This run uses the IHP SG13G2 PDK with a modified .lib file. The gates' delay, capacitance and power values were changed, so the results differ from those of the original IHP SG13G2. The other PDK files (.lef, .gds, wire RC) are unchanged.

### config.mk
export PLATFORM = ihp-sg13g2
export DESIGN_NAME = updown_counter_mod
export DESIGN_NICKNAME = d
export VERILOG_FILES = /design/src/rtl/cnt_pkg.sv /design/src/rtl/cnt_next_calc.sv /design/src/rtl/updown_counter_mod.sv
export SDC_FILE = /design/constraint.sdc
export NUM_CORES = 1
export LEC_CHECK = 0
export ABC_AREA = 1
export BUFFER_PORTS_ARGS = -buffer_cell sg13g2_buf_2
export CAP_MARGIN = 10
export CELL_PAD_IN_SITES_DETAIL_PLACEMENT = 0
export CELL_PAD_IN_SITES_GLOBAL_PLACEMENT = 2
export CORE_MARGIN = 20
export CORE_UTILIZATION = 31
export CTS_CLUSTER_DIAMETER = 200
export DETAILED_ROUTE_END_ITERATION = 8
export LIB_FILES = /design/modified/sg13g2_stdcell_typ_1p20V_25C.lib
export PLACE_DENSITY_LB_ADDON = 0.12
export SYNTH_ARGS = -nofsm -noshare
export SYNTH_HDL_FRONTEND = slang
export SYNTH_SLANG_ARGS = --single-unit
export TNS_END_PERCENT = 1
### constraint.sdc
create_clock -name clk -period 3.05 [get_ports clk]
set_input_delay 0.61 -clock clk [delete_from_list [all_inputs] [get_ports clk]]
set_output_delay 0.61 -clock clk [all_outputs]
set_load 0.05 [all_outputs]
### src/rtl/cnt_pkg.sv
// Shared definitions for the up/down counter and the register-map blocks
// that drive its mode field.
//   mode_e : 2-bit overflow/underflow behaviour select.
//            MODE_RSVD (2'b11) behaves exactly like MODE_WRAP.
package cnt_pkg;

  typedef enum logic [1:0] {
    MODE_WRAP    = 2'b00,
    MODE_SAT     = 2'b01,
    MODE_ONESHOT = 2'b10,
    MODE_RSVD    = 2'b11
  } mode_e;

endpackage

### src/rtl/cnt_next_calc.sv
// Combinational next-count calculation for updown_counter_mod.
// Ports:
//   i_count      current count
//   i_step       increment/decrement amount (zero-extended)
//   i_limit      upper bound of the legal range 0..limit
//   i_updwn      1 = up, 0 = down
//   i_mode       overflow mode (see cnt_pkg::mode_e)
//   o_next_count count to load if this cycle counts
//   o_ovf_evt    overflow event (up direction past limit)
//   o_udf_evt    underflow event (down direction below 0)
//   o_done_evt   one-shot termination
module cnt_next_calc
  import cnt_pkg::*;
#(
  parameter int unsigned WIDTH  = 32,
  parameter int unsigned STEP_W = 8
) (
  input  logic [WIDTH-1:0]  i_count,
  input  logic [STEP_W-1:0] i_step,
  input  logic [WIDTH-1:0]  i_limit,
  input  logic              i_updwn,
  input  logic [1:0]        i_mode,
  output logic [WIDTH-1:0]  o_next_count,
  output logic              o_ovf_evt,
  output logic              o_udf_evt,
  output logic              o_done_evt
);

  localparam int unsigned XW = WIDTH + 1;

  // One guard bit so count+step can never silently wrap.
  logic [XW-1:0]    w_count_x;
  logic [XW-1:0]    w_step_x;
  logic [XW-1:0]    w_limit_x;
  logic [XW-1:0]    w_sum;
  logic [WIDTH-1:0] w_diff;
  mode_e            w_mode;

  assign w_count_x = XW'(i_count);
  assign w_step_x  = XW'(i_step);
  assign w_limit_x = XW'(i_limit);
  assign w_sum     = w_count_x + w_step_x;
  assign w_diff    = i_count - w_step_x[WIDTH-1:0];
  assign w_mode    = mode_e'(i_mode);

  always_comb begin
    o_next_count = i_count;
    o_ovf_evt    = 1'b0;
    o_udf_evt    = 1'b0;
    o_done_evt   = 1'b0;

    if (i_count > i_limit) begin
      // Limit was lowered under the count: clamp to limit in either
      // direction; only the up direction reports it as an overflow.
      o_next_count = i_limit;
      o_ovf_evt    = i_updwn;
      o_done_evt   = i_updwn && (w_mode == MODE_ONESHOT);
    end else if (i_updwn) begin
      if (w_sum > w_limit_x) begin
        o_ovf_evt = 1'b1;
        case (w_mode)
          MODE_SAT:     o_next_count = i_limit;
          MODE_ONESHOT: begin
            o_next_count = i_limit;
            o_done_evt   = 1'b1;
          end
          default:      o_next_count = '0;
        endcase
      end else begin
        o_next_count = w_sum[WIDTH-1:0];
      end
    end else begin
      if (w_count_x >= w_step_x) begin
        o_next_count = w_diff;
      end else begin
        o_udf_evt = 1'b1;
        case (w_mode)
          MODE_SAT:     o_next_count = '0;
          MODE_ONESHOT: begin
            o_next_count = '0;
            o_done_evt   = 1'b1;
          end
          default:      o_next_count = i_limit;
        endcase
      end
    end
  end

endmodule

### src/rtl/updown_counter_mod.sv
// Up/down counter with run-time limit, programmable step and
// wrap / saturate / one-shot overflow behaviour.
// Ports:
//   clk, areset        clock; asynchronous active-high reset
//   load, loaddata     synchronous load (clamped to limit)
//   en, updwn, step    count enable, direction, step size
//   limit              upper bound (range 0..limit)
//   mode               00 WRAP, 01 SAT, 10 ONESHOT, 11 WRAP
//   clr_flags          clears sticky ovf/udf (a same-cycle event wins)
//   count              registered count
//   tc                 one-cycle terminal-count pulse per event
//   ovf, udf           sticky overflow / underflow flags
//   done               one-shot finished; counting frozen until load/reset
module updown_counter_mod
  import cnt_pkg::*;
#(
  parameter int unsigned WIDTH  = 32,
  parameter int unsigned STEP_W = 8
) (
  input  logic              clk,
  input  logic              areset,
  input  logic              load,
  input  logic [WIDTH-1:0]  loaddata,
  input  logic              en,
  input  logic              updwn,
  input  logic [STEP_W-1:0] step,
  input  logic [WIDTH-1:0]  limit,
  input  logic [1:0]        mode,
  input  logic              clr_flags,
  output logic [WIDTH-1:0]  count,
  output logic              tc,
  output logic              ovf,
  output logic              udf,
  output logic              done
);

  logic [WIDTH-1:0] r_count;
  logic             r_tc;
  logic             r_ovf;
  logic             r_udf;
  logic             r_done;

  logic [WIDTH-1:0] w_next_count;
  logic             w_ovf_evt;
  logic             w_udf_evt;
  logic             w_done_evt;
  logic             w_active;
  logic             w_ovf_set;
  logic             w_udf_set;

  cnt_next_calc #(
    .WIDTH  (WIDTH),
    .STEP_W (STEP_W)
  ) u_next (
    .i_count      (r_count),
    .i_step       (step),
    .i_limit      (limit),
    .i_updwn      (updwn),
    .i_mode       (mode),
    .o_next_count (w_next_count),
    .o_ovf_evt    (w_ovf_evt),
    .o_udf_evt    (w_udf_evt),
    .o_done_evt   (w_done_evt)
  );

  // A counting edge happens only when not loading, not frozen and step != 0.
  assign w_active  = en && !load && !r_done && (step != '0);
  assign w_ovf_set = w_active && w_ovf_evt;
  assign w_udf_set = w_active && w_udf_evt;

  always_ff @(posedge clk or posedge areset) begin
    if (areset) begin
      r_count <= '0;
      r_tc    <= 1'b0;
      r_ovf   <= 1'b0;
      r_udf   <= 1'b0;
      r_done  <= 1'b0;
    end else begin
      r_tc <= 1'b0;
      if (load) begin
        r_count <= (loaddata > limit) ? limit : loaddata;
        r_done  <= 1'b0;
      end else if (w_active) begin
        r_count <= w_next_count;
        r_tc    <= w_ovf_evt || w_udf_evt;
        if (w_done_evt) r_done <= 1'b1;
      end
      r_ovf <= w_ovf_set || (r_ovf && !clr_flags);
      r_udf <= w_udf_set || (r_udf && !clr_flags);
    end
  end

  assign count = r_count;
  assign tc    = r_tc;
  assign ovf   = r_ovf;
  assign udf   = r_udf;
  assign done  = r_done;

endmodule

### ihp-sg13g2_excerpts/config.mk
# Some lines of ihp-sg13g2/config.mk
# A value set with ?= is a default, which the design's own settings replace.
export DONT_USE_CELLS += \
sg13g2_lgcp_1 \
sg13g2_sighold \
sg13g2_slgcp_1 \
sg13g2_dfrbp_2
export MIN_ROUTING_LAYER    ?= Metal2
export MAX_ROUTING_LAYER    ?= Metal5
### ihp-sg13g2_excerpts/tech.lef
# Some lines of ihp-sg13g2/lef/sg13g2_tech.lef
LAYER Metal2
  TYPE ROUTING ;
  DIRECTION VERTICAL ;
  PITCH 0.48 ;
  WIDTH 0.20 ;
END Metal2
LAYER Metal3
  TYPE ROUTING ;
  DIRECTION HORIZONTAL ;
  PITCH 0.42 ;
  WIDTH 0.20 ;
END Metal3
LAYER Metal4
  TYPE ROUTING ;
  DIRECTION VERTICAL ;
  PITCH 0.48 ;
  WIDTH 0.20 ;
END Metal4
LAYER Metal5
  TYPE ROUTING ;
  DIRECTION HORIZONTAL ;
  PITCH 0.42 ;
  WIDTH 0.20 ;
END Metal5
# Some lines of ihp-sg13g2/lef/sg13g2_stdcell.lef
SITE CoreSite
  CLASS CORE ;
  SIZE 0.48 BY 3.78 ;
END CoreSite
### ihp-sg13g2_excerpts/setRC.tcl
# Some lines of ihp-sg13g2/setRC.tcl
# Resistance in kohm and capacitance in pF, per um of wire. Final timing uses extracted values instead.
set_layer_rc -layer Metal2 -resistance 2.53519E-03 -capacitance 1.69121E-04
set_layer_rc -layer Metal3 -resistance 1.54329E-03 -capacitance 1.82832E-04
set_layer_rc -layer Metal4 -resistance 6.31424E-04 -capacitance 1.66454E-04
set_layer_rc -layer Metal5 -resistance 6.84051E-04 -capacitance 8.57431E-05
set_wire_rc -signal -resistance 2.07259E-03 -capacitance 1.73072E-04
set_wire_rc -clock -resistance 2.48603E-03 -capacitance 1.44812E-04
### ihp-sg13g2_excerpts/modified/cells.lib
/* modified .lib: these are not the original PDK's values */
/* Excerpt of the modified library that the flow read. Cells: for some kinds of gate, the type with
   the most total area after synthesis (run 1). Some cells of the worst setup path after layout (run
   1) are included. Delay tables are given for some arcs of that path, cut to the rows and columns
   near its slews and loads. Of an arc's conditions, only those that set its delay on the path are
   kept. Further tables are examples, with their first few index points only. Everything else is
   left out. */
/* /design/modified/sg13g2_stdcell_typ_1p20V_25C.lib (modified) */
library (sg13g2_stdcell_typ_1p20V_25C) {
  delay_model : table_lookup;
  capacitive_load_unit (1,pf);
  leakage_power_unit : "1pW";
  time_unit : "1ns";
  voltage_unit : "1V";
  nom_voltage : 1.2;
  power_lut_template (POWER_7x7ds1) {
    variable_1 : input_transition_time;
    variable_2 : total_output_net_capacitance;
  }
  lu_table_template (TIMING_DELAY_7x7ds1) {
    variable_1 : input_net_transition;
    variable_2 : total_output_net_capacitance;
  }
  power_lut_template (passive_POWER_7x1ds1) {
    variable_1 : input_transition_time;
  }
  cell (sg13g2_a21oi_1) {
    area : 9.072;
    cell_leakage_power : 152.254;
    pin (Y) {
      direction : "output";
      function : "!((A1*A2)+B1)";
      max_capacitance : 0.3;
    }
    pin (A1) {
      direction : "input";
      capacitance : 0.0030742;
    }
    pin (A2) {
      direction : "input";
      capacitance : 0.00311048;
    }
    pin (B1) {
      direction : "input";
      capacitance : 0.00293586;
    }
  }
  cell (sg13g2_a21oi_2) {
    area : 14.5152;
    pin (Y) {
      direction : "output";
      function : "!((A1*A2)+B1)";
      max_capacitance : 0.6;
      timing () {
        related_pin : "A1";
        timing_sense : negative_unate;
        timing_type : combinational;
        cell_rise (TIMING_DELAY_7x7ds1) {
          index_1 ("0.0186, 0.0966");
          index_2 ("0.001, 0.0468");
          values ( \
            "0.0388472, 0.162453", \
            "0.0612411, 0.191913" \
          );
        }
      }
    }
    pin (A1) {
      direction : "input";
      capacitance : 0.0059293;
    }
    pin (A2) {
      direction : "input";
      capacitance : 0.00620189;
    }
    pin (B1) {
      direction : "input";
      capacitance : 0.00575291;
    }
  }
  cell (sg13g2_and2_1) {
    area : 9.072;
    cell_leakage_power : 173.389;
    pin (X) {
      direction : "output";
      function : "(A*B)";
      max_capacitance : 0.3;
      timing () {
        related_pin : "A";
        timing_sense : positive_unate;
        timing_type : combinational;
        cell_rise (TIMING_DELAY_7x7ds1) {
          index_1 ("0.0186, 0.0966");
          index_2 ("0.001, 0.0234, 0.039");
          values ( \
            "0.0841978, 0.171554, 0.227057", \
            "0.125079, 0.213671, 0.269077" \
          );
        }
      }
    }
    pin (A) {
      direction : "input";
      capacitance : 0.00335618;
    }
    pin (B) {
      direction : "input";
      capacitance : 0.00334768;
    }
  }
  cell (sg13g2_buf_4) {
    area : 14.5152;
    pin (X) {
      direction : "output";
      function : "A";
      max_capacitance : 1.2;
      timing () {
        related_pin : "A";
        timing_sense : positive_unate;
        timing_type : combinational;
        cell_rise (TIMING_DELAY_7x7ds1) {
          index_1 ("0.0186, 0.0966, 0.174");
          index_2 ("0.001, 0.0936");
          values ( \
            "0.0651937, 0.134754", \
            "0.103557, 0.174206", \
            "0.130703, 0.203627" \
          );
        }
      }
    }
    pin (A) {
      direction : "input";
      capacitance : 0.00373917;
    }
  }
  cell (sg13g2_buf_8) {
    area : 23.5872;
    cell_leakage_power : 1655.53;
    pin (X) {
      direction : "output";
      function : "A";
      max_capacitance : 2.4;
    }
    pin (A) {
      direction : "input";
      capacitance : 0.00865144;
    }
  }
  cell (sg13g2_dfrbpq_1) {
    area : 48.9888;
    cell_leakage_power : 1189.5;
    pin (Q) {
      direction : "output";
      function : "IQ";
      max_capacitance : 0.3;
      timing () {
        related_pin : "CLK";
        timing_sense : non_unate;
        timing_type : rising_edge;
        cell_rise (TIMING_DELAY_7x7ds1) {
          index_1 ("0.0186, 0.0966, 0.174");
          index_2 ("0.001, 0.0234");
          values ( \
            "0.14537, 0.206047", \
            "0.180311, 0.241523", \
            "0.204183, 0.265283" \
          );
        }
      }
    }
    pin (CLK) {
      direction : "input";
      capacitance : 0.00282507;
      internal_power () {
        rise_power (passive_POWER_7x1ds1) {
          index_1 ("0.0186, 0.0966");
          values ( \
            "0.0106049, 0.0102341" \
          );
        }
      }
    }
    pin (D) {
      direction : "input";
      capacitance : 0.00144801;
    }
    pin (RESET_B) {
      direction : "input";
      capacitance : 0.00518839;
    }
    ff (IQ,IQN) {
      clear : "RESET_B'";
      clocked_on : "CLK";
      next_state : "D";
    }
  }
  cell (sg13g2_inv_1) {
    area : 5.4432;
    cell_leakage_power : 88.8345;
    pin (Y) {
      direction : "output";
      function : "!(A)";
      max_capacitance : 0.3;
      timing () {
        related_pin : "A";
        timing_sense : negative_unate;
        timing_type : combinational;
        cell_rise (TIMING_DELAY_7x7ds1) {
          index_1 ("0.0186, 0.0966, 0.174");
          index_2 ("0.001, 0.0234");
          values ( \
            "0.0164518, 0.0679175", \
            "0.0318667, 0.101903", \
            "0.0395674, 0.128824" \
          );
        }
      }
    }
    pin (A) {
      direction : "input";
      capacitance : 0.0025807;
    }
  }
  cell (sg13g2_nand2_1) {
    area : 7.2576;
    cell_leakage_power : 199.052;
    pin (Y) {
      direction : "output";
      function : "!(A*B)";
      max_capacitance : 0.3;
      internal_power () {
        related_pin : "B";
        rise_power (POWER_7x7ds1) {
          index_1 ("0.0186, 0.0966");
          index_2 ("0.001, 0.0234, 0.039");
          values ( \
            "0.00164961, 0.00177438, 0.00175351", \
            "0.0015206, 0.00165926, 0.00166365" \
          );
        }
      }
    }
    pin (A) {
      direction : "input";
      capacitance : 0.00372285;
    }
    pin (B) {
      direction : "input";
      capacitance : 0.00384177;
    }
  }
  cell (sg13g2_nand2_2) {
    area : 10.8864;
    pin (Y) {
      direction : "output";
      function : "!(A*B)";
      max_capacitance : 0.6;
      timing () {
        related_pin : "B";
        timing_sense : negative_unate;
        timing_type : combinational;
        cell_fall (TIMING_DELAY_7x7ds1) {
          index_1 ("0.0186, 0.0966, 0.174, 0.3294");
          index_2 ("0.001, 0.0468, 0.078");
          values ( \
            "0.0305212, 0.121198, 0.181706", \
            "0.0521935, 0.154839, 0.215999", \
            "0.0643609, 0.18355, 0.24748", \
            "0.0795683, 0.230686, 0.30229" \
          );
        }
      }
    }
    pin (A) {
      direction : "input";
      capacitance : 0.00721319;
    }
    pin (B) {
      direction : "input";
      capacitance : 0.00736994;
    }
  }
  cell (sg13g2_nor2_1) {
    area : 7.2576;
    cell_leakage_power : 150.092;
    pin (Y) {
      direction : "output";
      function : "!(A+B)";
      max_capacitance : 0.3;
    }
    pin (A) {
      direction : "input";
      capacitance : 0.00288865;
    }
    pin (B) {
      direction : "input";
      capacitance : 0.00277311;
    }
  }
  cell (sg13g2_nor3_2) {
    area : 16.3296;
    pin (Y) {
      direction : "output";
      function : "!(A+B+C)";
      max_capacitance : 0.6;
      timing () {
        related_pin : "C";
        timing_sense : negative_unate;
        timing_type : combinational;
        cell_rise (TIMING_DELAY_7x7ds1) {
          index_1 ("0.0186, 0.0966, 0.174");
          index_2 ("0.001, 0.0468");
          values ( \
            "0.0481498, 0.263667", \
            "0.0723085, 0.294153", \
            "0.0871427, 0.325986" \
          );
        }
      }
    }
    pin (A) {
      direction : "input";
      capacitance : 0.00547171;
    }
    pin (B) {
      direction : "input";
      capacitance : 0.00546421;
    }
    pin (C) {
      direction : "input";
      capacitance : 0.00529326;
    }
  }
  cell (sg13g2_o21ai_1) {
    area : 9.072;
    cell_leakage_power : 173.497;
    pin (Y) {
      direction : "output";
      function : "!((A1+A2)*B1)";
      max_capacitance : 0.3;
      timing () {
        related_pin : "A2";
        timing_sense : negative_unate;
        timing_type : combinational;
        cell_fall (TIMING_DELAY_7x7ds1) {
          index_1 ("0.0186, 0.0966, 0.174");
          index_2 ("0.001, 0.0234");
          values ( \
            "0.0290986, 0.098918", \
            "0.0462985, 0.124868", \
            "0.0557008, 0.146262" \
          );
        }
      }
      internal_power () {
        related_pin : "B1";
        rise_power (POWER_7x7ds1) {
          index_1 ("0.0186, 0.0966");
          index_2 ("0.001, 0.0234, 0.039");
          values ( \
            "0.00146722, 0.00191215, 0.00190555", \
            "0.00133435, 0.00170767, 0.00174143" \
          );
        }
      }
    }
    pin (A1) {
      direction : "input";
      capacitance : 0.00380985;
    }
    pin (A2) {
      direction : "input";
      capacitance : 0.00377488;
    }
    pin (B1) {
      direction : "input";
      capacitance : 0.00362688;
    }
  }
  cell (sg13g2_or2_1) {
    area : 9.072;
    cell_leakage_power : 130.98;
    pin (X) {
      direction : "output";
      function : "(A+B)";
      max_capacitance : 0.3;
      timing () {
        related_pin : "A";
        timing_sense : positive_unate;
        timing_type : combinational;
        cell_rise (TIMING_DELAY_7x7ds1) {
          index_1 ("0.0186, 0.0966, 0.174");
          index_2 ("0.001, 0.0234, 0.039");
          values ( \
            "0.055803, 0.121118, 0.164116", \
            "0.0925951, 0.158428, 0.201479", \
            "0.116322, 0.183015, 0.226026" \
          );
        }
      }
    }
    pin (A) {
      direction : "input";
      capacitance : 0.002765;
    }
    pin (B) {
      direction : "input";
      capacitance : 0.00257277;
    }
  }
  cell (sg13g2_xnor2_1) {
    area : 14.5152;
    cell_leakage_power : 282.412;
    pin (Y) {
      direction : "output";
      function : "!(A^B)";
      max_capacitance : 0.3;
      timing () {
        related_pin : "B";
        timing_sense : positive_unate;
        timing_type : combinational;
        when : "A";
        cell_fall (TIMING_DELAY_7x7ds1) {
          index_1 ("0.0186, 0.0966");
          index_2 ("0.001, 0.0234");
          values ( \
            "0.0539549, 0.122393", \
            "0.0779685, 0.148216" \
          );
        }
      }
    }
    pin (A) {
      direction : "input";
      capacitance : 0.00618397;
    }
    pin (B) {
      direction : "input";
      capacitance : 0.00559714;
    }
  }
}
The following results are with the modified .lib, not the original.
# The excerpt's cells in the synthesized netlist (run 1)
# synth_cell_usage
cell_type	count	area_um2
o21ai_1	200	1814.4
dfrbpq_1	36	1763.6
nand2_1	189	1371.7
nor2_1	170	1233.8
a21oi_1	135	1224.7
inv_1	168	914.5
xnor2_1	47	682.2
buf_8	25	589.7
a21oi_2	8	116.1
buf_4	8	116.1
nor3_2	6	98.0
nand2_2	6	65.3
and2_1	4	36.3
or2_1	2	18.1
types not in the excerpt (19)	264	2572.9
all cells	1268	12617.4

# Worst setup path after layout (run 1), arc by arc
# Loads are pin plus wire capacitance. Wire resistance can move a delay away from a plain table lookup.
# layout_launch
path_type	input -> register
port_arrival_ns	0.6100
# layout_path_arcs
cell_type	pins	edge_in_out	wire_delay_in_ns	input_transition_ns	output_load_pF	arc_delay_ns	t_out_ns
buf_2	A->X	fall->fall	0.0000	0.0001	0.0102	0.0595	0.6695
xnor2_1	B->Y	fall->fall	0.0001	0.0253	0.0082	0.0780	0.7476
o21ai_1	A2->Y	fall->rise	0.0001	0.0516	0.0100	0.1002	0.8479
o21ai_1	A2->Y	rise->fall	0.0002	0.0977	0.0106	0.0801	0.9281
o21ai_1	A2->Y	fall->rise	0.0002	0.0591	0.0127	0.1169	1.0452
nand3_1	A->Y	rise->fall	0.0003	0.1166	0.0116	0.1326	1.1781
nand3_1	A->Y	fall->rise	0.0002	0.1153	0.0088	0.0754	1.2537
nand4_1	A->Y	rise->fall	0.0001	0.0585	0.0119	0.1447	1.3986
buf_2	A->X	fall->fall	0.0002	0.1594	0.0131	0.1229	1.5216
nor3_2	C->Y	fall->rise	0.0002	0.0338	0.0152	0.1200	1.6419
nand4_1	A->Y	rise->fall	0.0004	0.1338	0.0072	0.1326	1.7748
buf_4	A->X	fall->fall	0.0001	0.1142	0.0155	0.1064	1.8814
[6 not listed]	-	-	-	-	-	-	-
o21ai_1	A1->Y	rise->fall	0.0000	0.0449	0.0069	0.0601	2.5424
a21oi_2	B1->Y	fall->rise	0.0001	0.0443	0.0221	0.1028	2.6452
nand2_2	B->Y	rise->fall	0.0006	0.1047	0.0141	0.0833	2.7291
nand2_1	A->Y	fall->rise	0.0002	0.0544	0.0079	0.0502	2.7795
nand2_2	A->Y	rise->fall	0.0000	0.0436	0.0076	0.0453	2.8249
a21oi_2	A1->Y	fall->rise	0.0001	0.0445	0.0319	0.1310	2.9560
buf_8	A->X	rise->rise	0.0003	0.1390	0.0534	0.1174	3.0736
buf_4	A->X	rise->rise	0.0018	0.0397	0.0109	0.0830	3.1584
o21ai_1	A2->Y	rise->fall	0.0000	0.0267	0.0042	0.0410	3.1995
o21ai_1	A2->Y	fall->rise	0.0000	0.0454	0.0054	0.0738	3.2734
o21ai_1	A2->Y	rise->fall	0.0000	0.0665	0.0082	0.0639	3.3374
a21oi_1	A1->Y	fall->rise	0.0001	0.0515	0.0026	0.0614	3.3988
# layout_path_end
arrival_time_ns	3.3989
t_required_ns	3.1080
path_slack_ns	-0.2909

The following results are with the modified .lib, not the original.
==> impl_metrics.csv, run 1 <==
group,metric,value,unit
floorplanning,rows,52,
logic_synthesis,ys_types,33,
critical_path,critPathMostFrequentCell,"o21ai_1",
floorplanning,die_h,242,um
cells_and_area,layout_commonest_cell,"buf_1",
global_routing,grt_pass1_wl,67100,um
critical_path,critPathCapture,"count[1]",
drt,wirelength,44500,um
timing,post-route-min-period,3.34,ns
logic_synthesis,synthSimpleGateAreaFrac,32.9,%
logic_synthesis,syn-num-nets,1348,
timing,period_share,110,%
logic_synthesis,yosysSeqAreaShare,14.0,%
place,port_buffers,115,
timing,drv_fanout,0,
critical_path,rr_endpoint,"count[1]",
global_routing,grt_usage,10.1,%
critical_path,cp_data_arrival_time,3.40,ns
floorplanning,taps,0,
run,maxCapViolCount,0,
logic_synthesis,synth_comb_area_leader,"simple AND/OR/NAND/NOR gates",
drt,vias_per_cell,5.92,
pwr,total_power,0.00356,W
cts,cts_buffer_depth,2,
global_routing,antenna_found_initial,0,
floorplanning,initial_core_util,31.8,%
timing,setup_viol,36,
cells_and_area,drive_gt1_share,15.4,%
logic_synthesis,syn_inst,1268,
cts,cts_sinks,36,
place,pre_cts_ws,-0.529,ns
drt,topRoutingLayerUsed,"Metal5",
logic_synthesis,ys_warn_count,1,
critical_path,ff2ff_setup_slack,0.01,ns
drt,wl_metal2,21600,um
outcome,violations,"setup timing",
global_routing,grt_overflow,0,
cells_and_area,layout_common_cells,"218 x buf_1, 200 x o21ai_1, 182 x nand2_1",
critical_path,critical_path.max_fanout,8,
critical_path,reg2reg_from,"count[1]",
min_path,min_path_type,"reg -> reg",
timing,hold_viol,0,
global_routing,grt_max_degree,9,
timing,layout_setup_ws,-0.291,ns
floorplanning,core,39600,sq um
timing,worst_pin_slew,0.330,ns
cells_and_area,antenna_cells,0,
drt,num_vias,9256,
critical_path,crit_start,"step[1]",
cts,cts-root-buf,"buf_8",
critical_path,cp-start-kind,"input port",
logic_synthesis,synth-compound-area-share,30.1,%
drt,route.metal4.wl,1050,um
logic_synthesis,avgSynthCellArea,9.95,sq um
logic_synthesis,synth_flop_cell,"dfrbpq_1",
timing,maxClockFrequency,299,MHz
critical_path,criticalPathCategory,"in -> reg",
logic_synthesis,synth-xor-area-share,6.21,%
cts,path_clk_slew,0.03,ns
timing,maxSlewViolCount,0,
cts,cts_tree,"built",
outcome,outcome,"finished with violations",
floorplanning,dieArea,58400,sq um
cells_and_area,area_growth,19.7,%
place,gp_congestion,0.505,
drt,wl_metal3,21900,um
drt,first_iter_violations,414,
drt,postRouteAntennaNets,0,
cells_and_area,fin_nets,1642,
cts,cts_buffers,9,
logic_synthesis,synthMuxAreaShare,0,%
critical_path,cp_slowest_stage_delay,0.14,ns
pwr,p_leak,2480,nW
drt,wl_per_cell,28.5,um
critical_path,critPathSlowestCell,"nand4_1",
timing,slew_headroom,86.8,%
floorplanning,boundaryPins,116,
logic_synthesis,synth_seq_cells,36,
critical_path,worstPathRequired,3.11,ns
critical_path,r2r.worst_path.cells,29,
pwr,peakVddDrop,4870,uV
pwr,p_per_area,236,nW/um^2
timing,fin_worst_skew,0.0114,ns
global_routing,grt_pass1_vias,9349,
cts,htree_levels,3,
drt,remaining_drc_errors,0,
logic_synthesis,netlist_area,12600,sq um
timing,rsz0062_at_grt,"yes",
place,hpwl,36700,um
critical_path,cp-end-kind,"register",
cts,clk_latency,0.18,ns
floorplanning,dieWidth,242,um
drt,firstDrtPassIters,5,
-- stage by stage --
step                      setup TNS, ns  util, %  area [sq um]  cells  hold WS (ns)
after floorplan                   -4.83        -         12600   1268         0.365
after global placement           -17.01     37.0         14600   1543         0.245
after detailed placement         -17.66     37.0         14600   1543         0.247
after CTS                         -9.50     38.0         15000   1564         0.254
after global routing             -19.91     38.1         15100   1564         0.274
final                             -9.00     38.1         15100   1564         0.252
-- state kept, by name, indices dropped and copies added (netlist names) --
register  cells
done          1
udf           1
tc            1
count        32
ovf           1
-- final cells by class --
cell class                      count  area, sq um
Fill cell                        2842        24500
Multi-Input combinational cell    964         8860
Timing Repair Buffer              374         3240
Sequential cell                    36         1760
Clock buffer                       13          249
Inverter                          177          989
-- logic make-up after synthesis --
family,after synthesis
AND/OR/NAND/NOR,511
flip-flops,36
XOR/XNOR,54
buffers and inverters,268
AO/OA/AOI/OAI,399
-- routing by layer --
layer / up-vias / global-route usage, %
Metal3: 203 / 17.6
Metal2: 4292 / 23.5
Metal1: 4759 / -
Metal5: - / 0
Metal4: 2 / 0
-- worst max-delay path: cells and delay by family --
kind	cells	cell delay [ns]
buf+inv	7	0.69
simple gates	11	1.04
xor+xnor	2	0.21
compound gates	10	0.82
-- cells in the mapped netlist, types with 4 or more instances --
master,n,area (sq um)
buf_1,52,377
nor3_1,16,145
a22oi_1,47,510
nor2_2,10,109
inv_2,7,50.8
nor4_1,9,98.0
nor2b_1,19,172
nand3b_1,6,76.2
a221oi_1,7,102
nand2b_1,28,254
nor3_2,6,98.0
nand3_1,28,254
and2_1,4,36.3
nor2_1,170,1230
xor2_1,7,102
a21oi_1,135,1220
inv_1,168,914
nand2b_2,4,58.1
nand4_1,10,109
xnor2_1,47,682
nand2_2,6,65.3
buf_8,25,590
buf_4,8,116
buf_2,6,54.4
dfrbpq_1,36,1760
a21oi_2,8,116
o21ai_1,200,1810
nand2_1,189,1370
-- report_power, final --
group	internal [W]	total, W	switching [W]
combinational	0.000913	0.00221	0.00130
sequential	0.000726	0.000828	0.000102
clock	0.000334	0.000519	0.000183
total	0.00197	0.00356	0.00158
-- worst min path at each step --
stage | from | to | slack, ns | depth (start not counted)
3_3_place_gp | udf | udf | 0.25 | 2
2_1_floorplan | ovf | ovf | 0.37 | 2
4_1_cts | udf | udf | 0.25 | 2
3_5_place_dp | udf | udf | 0.25 | 2
6_report | ovf | ovf | 0.25 | 2
5_1_grt | ovf | ovf | 0.27 | 2
-- repair_timing --
action,4_1_cts,5_1_grt
hold buffers,0,0
setup buffers,8,0
pin swaps,5,3
setup endpoints to repair,36,36
resized for setup,20,12
hold endpoints to repair,0,0
Power figures use the tool's default switching activity.
==> run 2: changes to the inputs <==
--- a/config.mk
+++ b/config.mk
@@ -13,6 +13,7 @@
 export CORE_MARGIN = 20
 export CORE_UTILIZATION = 31
 export CTS_CLUSTER_DIAMETER = 200
+export CTS_CLUSTER_SIZE = 4
 export DETAILED_ROUTE_END_ITERATION = 8
 export LIB_FILES = /design/modified/sg13g2_stdcell_typ_1p20V_25C.lib
 export PLACE_DENSITY_LB_ADDON = 0.12
==> constraint.sdc (replaced) <==
create_clock -name clk -period 2.9 [get_ports clk]
set_input_delay 0.58 -clock clk [delete_from_list [all_inputs] [get_ports clk]]
set_output_delay 0.58 -clock clk [all_outputs]
set_load 0.05 [all_outputs]
The following results are with the modified .lib, not the original.
==> impl_metrics.csv, run 2 (same netlist as run 1, synthesis figures left out) <==
group,metric,value,unit
drt,wirelength,44500,um
critical_path,criticalPathCategory,"in -> reg",
place,placed_cell_area,14700,sq um
cells_and_area,final_cells,1577,
critical_path,r2r.worst_path.cells,30,
global_routing,grt_pass1_vias,9591,
cts,clk_latency,0.17,ns
floorplanning,dieArea,58400,sq um
floorplanning,initial_core_util,31.8,%
cells_and_area,final_util,38.1,%
cts,cts_buffers,9,
timing,hold_viol,0,
global_routing,antenna_found_initial,0,
cts,path_clk_slew,0.03,ns
cts,cts_tree,"built",
critical_path,critPathCapture,"count[2]",
drt,first_iter_violations,382,
global_routing,grt_overflow,0,
floorplanning,taps,0,
cells_and_area,antenna_cells,0,
drt,firstDrtPassIters,5,
drt,postRouteAntennaNets,0,
place,port_buffers,115,
cells_and_area,drive_gt1_share,14.4,%
pwr,peakVddDrop,16700,uV
timing,worst_pin_slew,0.298,ns
cts,cts-root-buf,"buf_8",
cts,cts_buffer_depth,2,
cells_and_area,fin_nets,1655,
timing,layout_setup_ws,-0.376,ns
place,dp_cells,1556,
critical_path,critPathMostFrequentCell,"o21ai_1",
critical_path,reg2reg_from,"count[0]",
global_routing,grt_max_degree,9,
critical_path,cp_data_arrival_time,3.33,ns
outcome,violations,"setup timing",
critical_path,cp-end-kind,"register",
drt,remaining_drc_errors,0,
timing,rsz0062_at_grt,"yes",
cts,cts_sinks,36,
critical_path,critPathSlowestCell,"nand3_1",
cells_and_area,area_growth,19.7,%
critical_path,cp_slowest_stage_delay,0.13,ns
place,gp_congestion,0.515,
cts,htree_levels,3,
critical_path,ff2ff_setup_slack,-0.10,ns
floorplanning,dieWidth,242,um
floorplanning,core,39600,sq um
drt,vias_per_cell,5.79,
critical_path,rr_endpoint,"count[2]",
cells_and_area,layout_commonest_cell,"buf_1",
drt,wl_per_cell,28.2,um
min_path,min_path_type,"reg -> reg",
critical_path,critical_path.max_fanout,7,
cells_and_area,layout_common_cells,"228 x buf_1, 200 x o21ai_1, 186 x nand2_1",
timing,drv_fanout,0,
min_path,min_from,"ovf",
floorplanning,rows,52,
outcome,outcome,"finished with violations",
cells_and_area,largest_register_ffs,32,
timing,maxClockFrequency,305,MHz
min_path,min_path_cells,2,
timing,maxSlewViolCount,0,
timing,post-route-min-period,3.28,ns
critical_path,worstPathRequired,2.95,ns
floorplanning,boundaryPins,116,
global_routing,grt_usage,10.1,%
cells_and_area,fin_area,15100,sq um
critical_path,crit_start,"step[1]",
run,maxCapViolCount,0,
timing,fin_worst_skew,0.00742,ns
timing,setup_viol,36,
pwr,p_leak,2450,nW
floorplanning,die_h,242,um
critical_path,cp-start-kind,"input port",
pwr,p_per_area,247,nW/um^2
timing,period_share,113,%
place,hpwl,37100,um
timing,slew_headroom,88.1,%
drt,num_vias,9132,
global_routing,grt_pass1_wl,67000,um
## run 2: cell count changes in the layout (fill, tap and decap cells not counted), moves of 2 or more
cell / before / now
nand2_1: 182 / 186
nor2_1: 164 / 166
nand2_2: 13 / 9
nor2b_1: 16 / 19
nor2b_2: 3 / 0
buf_8: 23 / 20
nor2_2: 16 / 14
buf_1: 218 / 228
a21oi_1: 124 / 131
buf_4: 8 / 13
a21oi_2: 19 / 12
## run 2: worst max-delay path: cells and delay by family
family / cells / cell delay [ns]
buf+inv: 10 / 0.88
xor+xnor: 2 / 0.14
simple gates: 10 / 0.95
compound gates: 9 / 0.77
## run 2: how the worst min path moves through the flow
stage                      to  slack, ns
after floorplan           ovf       0.37
after global placement    udf       0.25
after detailed placement  ovf       0.25
after CTS                 ovf       0.26
after global routing      udf       0.28
final                     ovf       0.25
## run 2: through the flow
stage               hold WS (ns)  power, W  TNS (ns)  setup slack (ns)
floorplan                  0.365   0.00242     -9.07            -0.310
global placement           0.245   0.00315    -18.68            -0.586
detailed placement         0.248   0.00314    -20.38            -0.631
CTS                        0.257   0.00372    -12.55            -0.393
global route               0.278   0.00400    -23.00            -0.708
finish                     0.253   0.00373    -12.00            -0.376
## run 2: what timing repair did
action	CTS	global route
gates resized for setup	7	10
endpoints found under the setup margin	36	36
setup buffers	7	1
hold buffers	0	0
pin swaps	2	5
cloned	0	0
## run 2: routing by layer
| layer | part of all wire, % | global-route usage (%) | up-vias | routed length (um) |
|---|---|---|---|---|
| Metal1 | - | - | 4785 | - |
| Metal5 | 0 | 0 | - | 0 |
| Metal2 | 48 | 22.9 | 4193 | 21600 |
| Metal3 | 49 | 18.0 | 154 | 22000 |
| Metal4 | 2.1 | 0 | 0 | 949 |
## run 2: power breakdown
group | internal, W | switching, W
Combinational | 0.000965 | 0.00137
Sequential | 0.000763 | 0.0000896
Clock | 0.000352 | 0.000192
Total | 0.00208 | 0.00165
## run 2: cell type report
cell class              instances  area (sq um)
multi-input cells             964          8780
flip-flops and latches         36          1760
repair buffers                387          3330
fillers                      2909         24500
inverters                     177           989
clock buffers                  13           249
==> run 3: changes to the inputs <==
--- a/config.mk
+++ b/config.mk
@@ -11,7 +11,7 @@
 export CELL_PAD_IN_SITES_DETAIL_PLACEMENT = 0
 export CELL_PAD_IN_SITES_GLOBAL_PLACEMENT = 2
 export CORE_MARGIN = 20
-export CORE_UTILIZATION = 31
+export CORE_UTILIZATION = 32
 export CTS_CLUSTER_DIAMETER = 200
 export CTS_CLUSTER_SIZE = 4
 export DETAILED_ROUTE_END_ITERATION = 8
@@ -19,5 +19,6 @@
 export PLACE_DENSITY_LB_ADDON = 0.12
 export SYNTH_ARGS = -nofsm -noshare
 export SYNTH_HDL_FRONTEND = slang
+export SYNTH_HIERARCHICAL = 1
 export SYNTH_SLANG_ARGS = --single-unit
 export TNS_END_PERCENT = 1
==> constraint.sdc (replaced) <==
create_clock -name clk -period 3.3 [get_ports clk]
set_input_delay 0.66 -clock clk [delete_from_list [all_inputs] [get_ports clk]]
set_output_delay 0.66 -clock clk [all_outputs]
set_load 0.05 [all_outputs]
The following results are with the modified .lib, not the original.
==> impl_metrics.csv, run 3 <==
group,metric,value,unit
place,placed_cell_area,15200,sq um
timing,period_share,100,%
floorplanning,initial_core_util,33.0,%
outcome,outcome,"finished with violations",
critical_path,r2r.worst_path.cells,33,
global_routing,grt_usage,9.89,%
cells_and_area,final_util,39.8,%
critical_path,cp_slowest_stage_delay,0.15,ns
logic_synthesis,avgSynthCellArea,9.55,sq um
drt,first_iter_violations,457,
timing,hold_viol,0,
critical_path,cp_data_arrival_time,3.37,ns
floorplanning,dieArea,58800,sq um
timing,setup_viol,2,
cts,cts_buffers,9,
run,maxCapViolCount,0,
global_routing,antenna_found_initial,0,
logic_synthesis,netlist.area_leader.share,13.4,%
timing,tns,-0.0113,ns
timing,rsz0062_at_grt,"yes",
cts,clk_latency,0.17,ns
floorplanning,taps,0,
cts,cts_sinks,36,
timing,worst_pin_slew,0.326,ns
logic_synthesis,netlist_area,13100,sq um
critical_path,rr_endpoint,"count[28]",
drt,wl_metal3,20500,um
cts,path_clk_slew,0.03,ns
timing,slew_headroom,87.0,%
cts,htree_levels,3,
critical_path,worstPathRequired,3.36,ns
floorplanning,rows,52,
logic_synthesis,synth_most_common_cell,"nand2_1",
critical_path,ff2ff_setup_slack,0.26,ns
cells_and_area,fin_area,15800,sq um
timing,layout_setup_ws,-0.00916,ns
logic_synthesis,syn_inst,1374,
min_path,hold-path-endpoint,"udf",
drt,route.metal4.wl,1390,um
drt,vias_per_cell,5.85,
cells_and_area,layout_common_cells,"200 x nand2_1, 196 x inv_1, 193 x buf_1",
drt,remaining_drc_errors,0,
place,port_buffers,115,
timing,maxSlewViolCount,0,
place,dp_cells,1628,
place,hpwl,37400,um
logic_synthesis,synth_seq_cells,36,
logic_synthesis,synth_common_cells,"203 x nand2_1, 198 x inv_1, 187 x nor2_1",
critical_path,criticalPathCategory,"in -> reg",
global_routing,grt_pass1_vias,9734,
logic_synthesis,yosysSeqAreaShare,13.4,%
cts,cts-root-buf,"buf_8",
logic_synthesis,ys_types,32,
drt,firstDrtPassIters,5,
cells_and_area,largest_register_ffs,32,
min_path,min_path_type,"reg -> reg",
drt,wirelength,44100,um
cells_and_area,antenna_cells,0,
floorplanning,boundaryPins,116,
timing,fin_worst_skew,0.00669,ns
timing,post-route-min-period,3.31,ns
min_path,min_from,"udf",
global_routing,grt_max_degree,9,
logic_synthesis,syn-num-nets,1454,
cells_and_area,area_growth,20.5,%
pwr,p_per_area,174,nW/um^2
drt,wl_per_cell,26.6,um
drt,num_vias,9689,
floorplanning,core,39700,sq um
floorplanning,die_h,243,um
cts,cts_buffer_depth,2,
logic_synthesis,ys_warn_count,4,
place,gp_congestion,0.507,
outcome,violations,"setup timing",
cells_and_area,layout_commonest_cell,"nand2_1",
critical_path,cp-end-kind,"register",
logic_synthesis,yosysTopAreaCell,"dfrbpq_1",
cells_and_area,final_cells,1656,
critical_path,critPathMostFrequentCell,"nand3_1",
floorplanning,dieWidth,243,um
pwr,p_leak,2420,nW
timing,maxClockFrequency,302,MHz
cells_and_area,fin_nets,1734,
global_routing,grt_pass1_wl,66500,um
critical_path,critical_path.max_fanout,8,
critical_path,critPathSlowestCell,"nand3_1",
drt,postRouteAntennaNets,0,
drt,wl_metal2,22200,um
min_path,min_path_cells,2,
critical_path,reg2reg_from,"count[2]",
cells_and_area,drive_gt1_share,15.5,%
critical_path,cp-start-kind,"input port",
logic_synthesis,synth_area_leaders,"dfrbpq_1 13%, nand2_1 11%, nand3_1 10%, nor2_1 10%, o21ai_1 9.9%",
global_routing,grt_overflow,0,
timing,drv_fanout,0,
pwr,peakVddDrop,7710,uV
cts,cts_tree,"built",
logic_synthesis,synth_flop_cell,"dfrbpq_1",
==> run 3: cell type report <==
cell class / instances / area (sq um)
inverters: 200 / 1100
flip-flops and latches: 36 / 1760
fillers: 2883 / 23900
clock buffers: 13 / 249
repair buffers: 357 / 3190
multi-input cells: 1050 / 9510
==> run 3: critical path: cells and delay by family <==
| kind | cells | cell delay [ns] |
|---|---|---|
| AOI/OAI and AO/OA | 6 | 0.47 |
| xor gates and xnor gates | 2 | 0.17 |
| buffers and inverters | 9 | 0.75 |
| and+or+nand+nor | 15 | 1.32 |
==> run 3: how the worst max path moves through the flow <==
| stage | to | slack [ns] | from | cells after the start |
|---|---|---|---|---|
| floorplan | count[6] | 0.15 | step[1] | 27 |
| global placement | count[28] | -0.22 | step[1] | 29 |
| detailed placement | count[12] | -0.31 | step[3] | 29 |
| CTS | count[12] | -0.01 | step[3] | 29 |
| global route | count[8] | -0.26 | step[1] | 32 |
| finish | count[28] | -0.009 | step[1] | 32 |
==> run 3: report_power, final <==
part / switching (W) / internal (W)
Sequential: 0.0000692 / 0.000631
Combinational: 0.000934 / 0.000651
Clock: 0.000162 / 0.000309
==> run 3: what timing repair did <==
action	in CTS	in global routing
pin swaps	1	64
hold buffers	0	0
resized for setup	1	36
setup endpoints to repair	32	36
setup buffers	1	14
==> run 3: per-stage QoR <==
stage          setup WS [ns]  power [W]  hold slack, ns
3_5_place_dp          -0.312    0.00222           0.261
3_3_place_gp          -0.216    0.00222           0.258
5_1_grt               -0.259    0.00295           0.282
4_1_cts              -0.0119    0.00271           0.269
6_report            -0.00916    0.00276           0.268
2_1_floorplan          0.147    0.00170           0.377
==> run 3: metal layers <==
metal	share of wire (%)	track usage, %	up-vias
Metal1	-	-	5031
Metal2	50	23.5	4451
Metal3	47	16.8	205
Metal4	3.1	0	2
Metal5	0.014	0	-
==> run 3: cell families after synthesis <==
kind of cell	Yosys count	synth area share [%]
xor gates and xnor gates	59	6.53
AOI/OAI and AO/OA	309	22.0
buffers and inverters	288	14.8
DFF	36	13.4
and+or+nand+nor	682	43.2
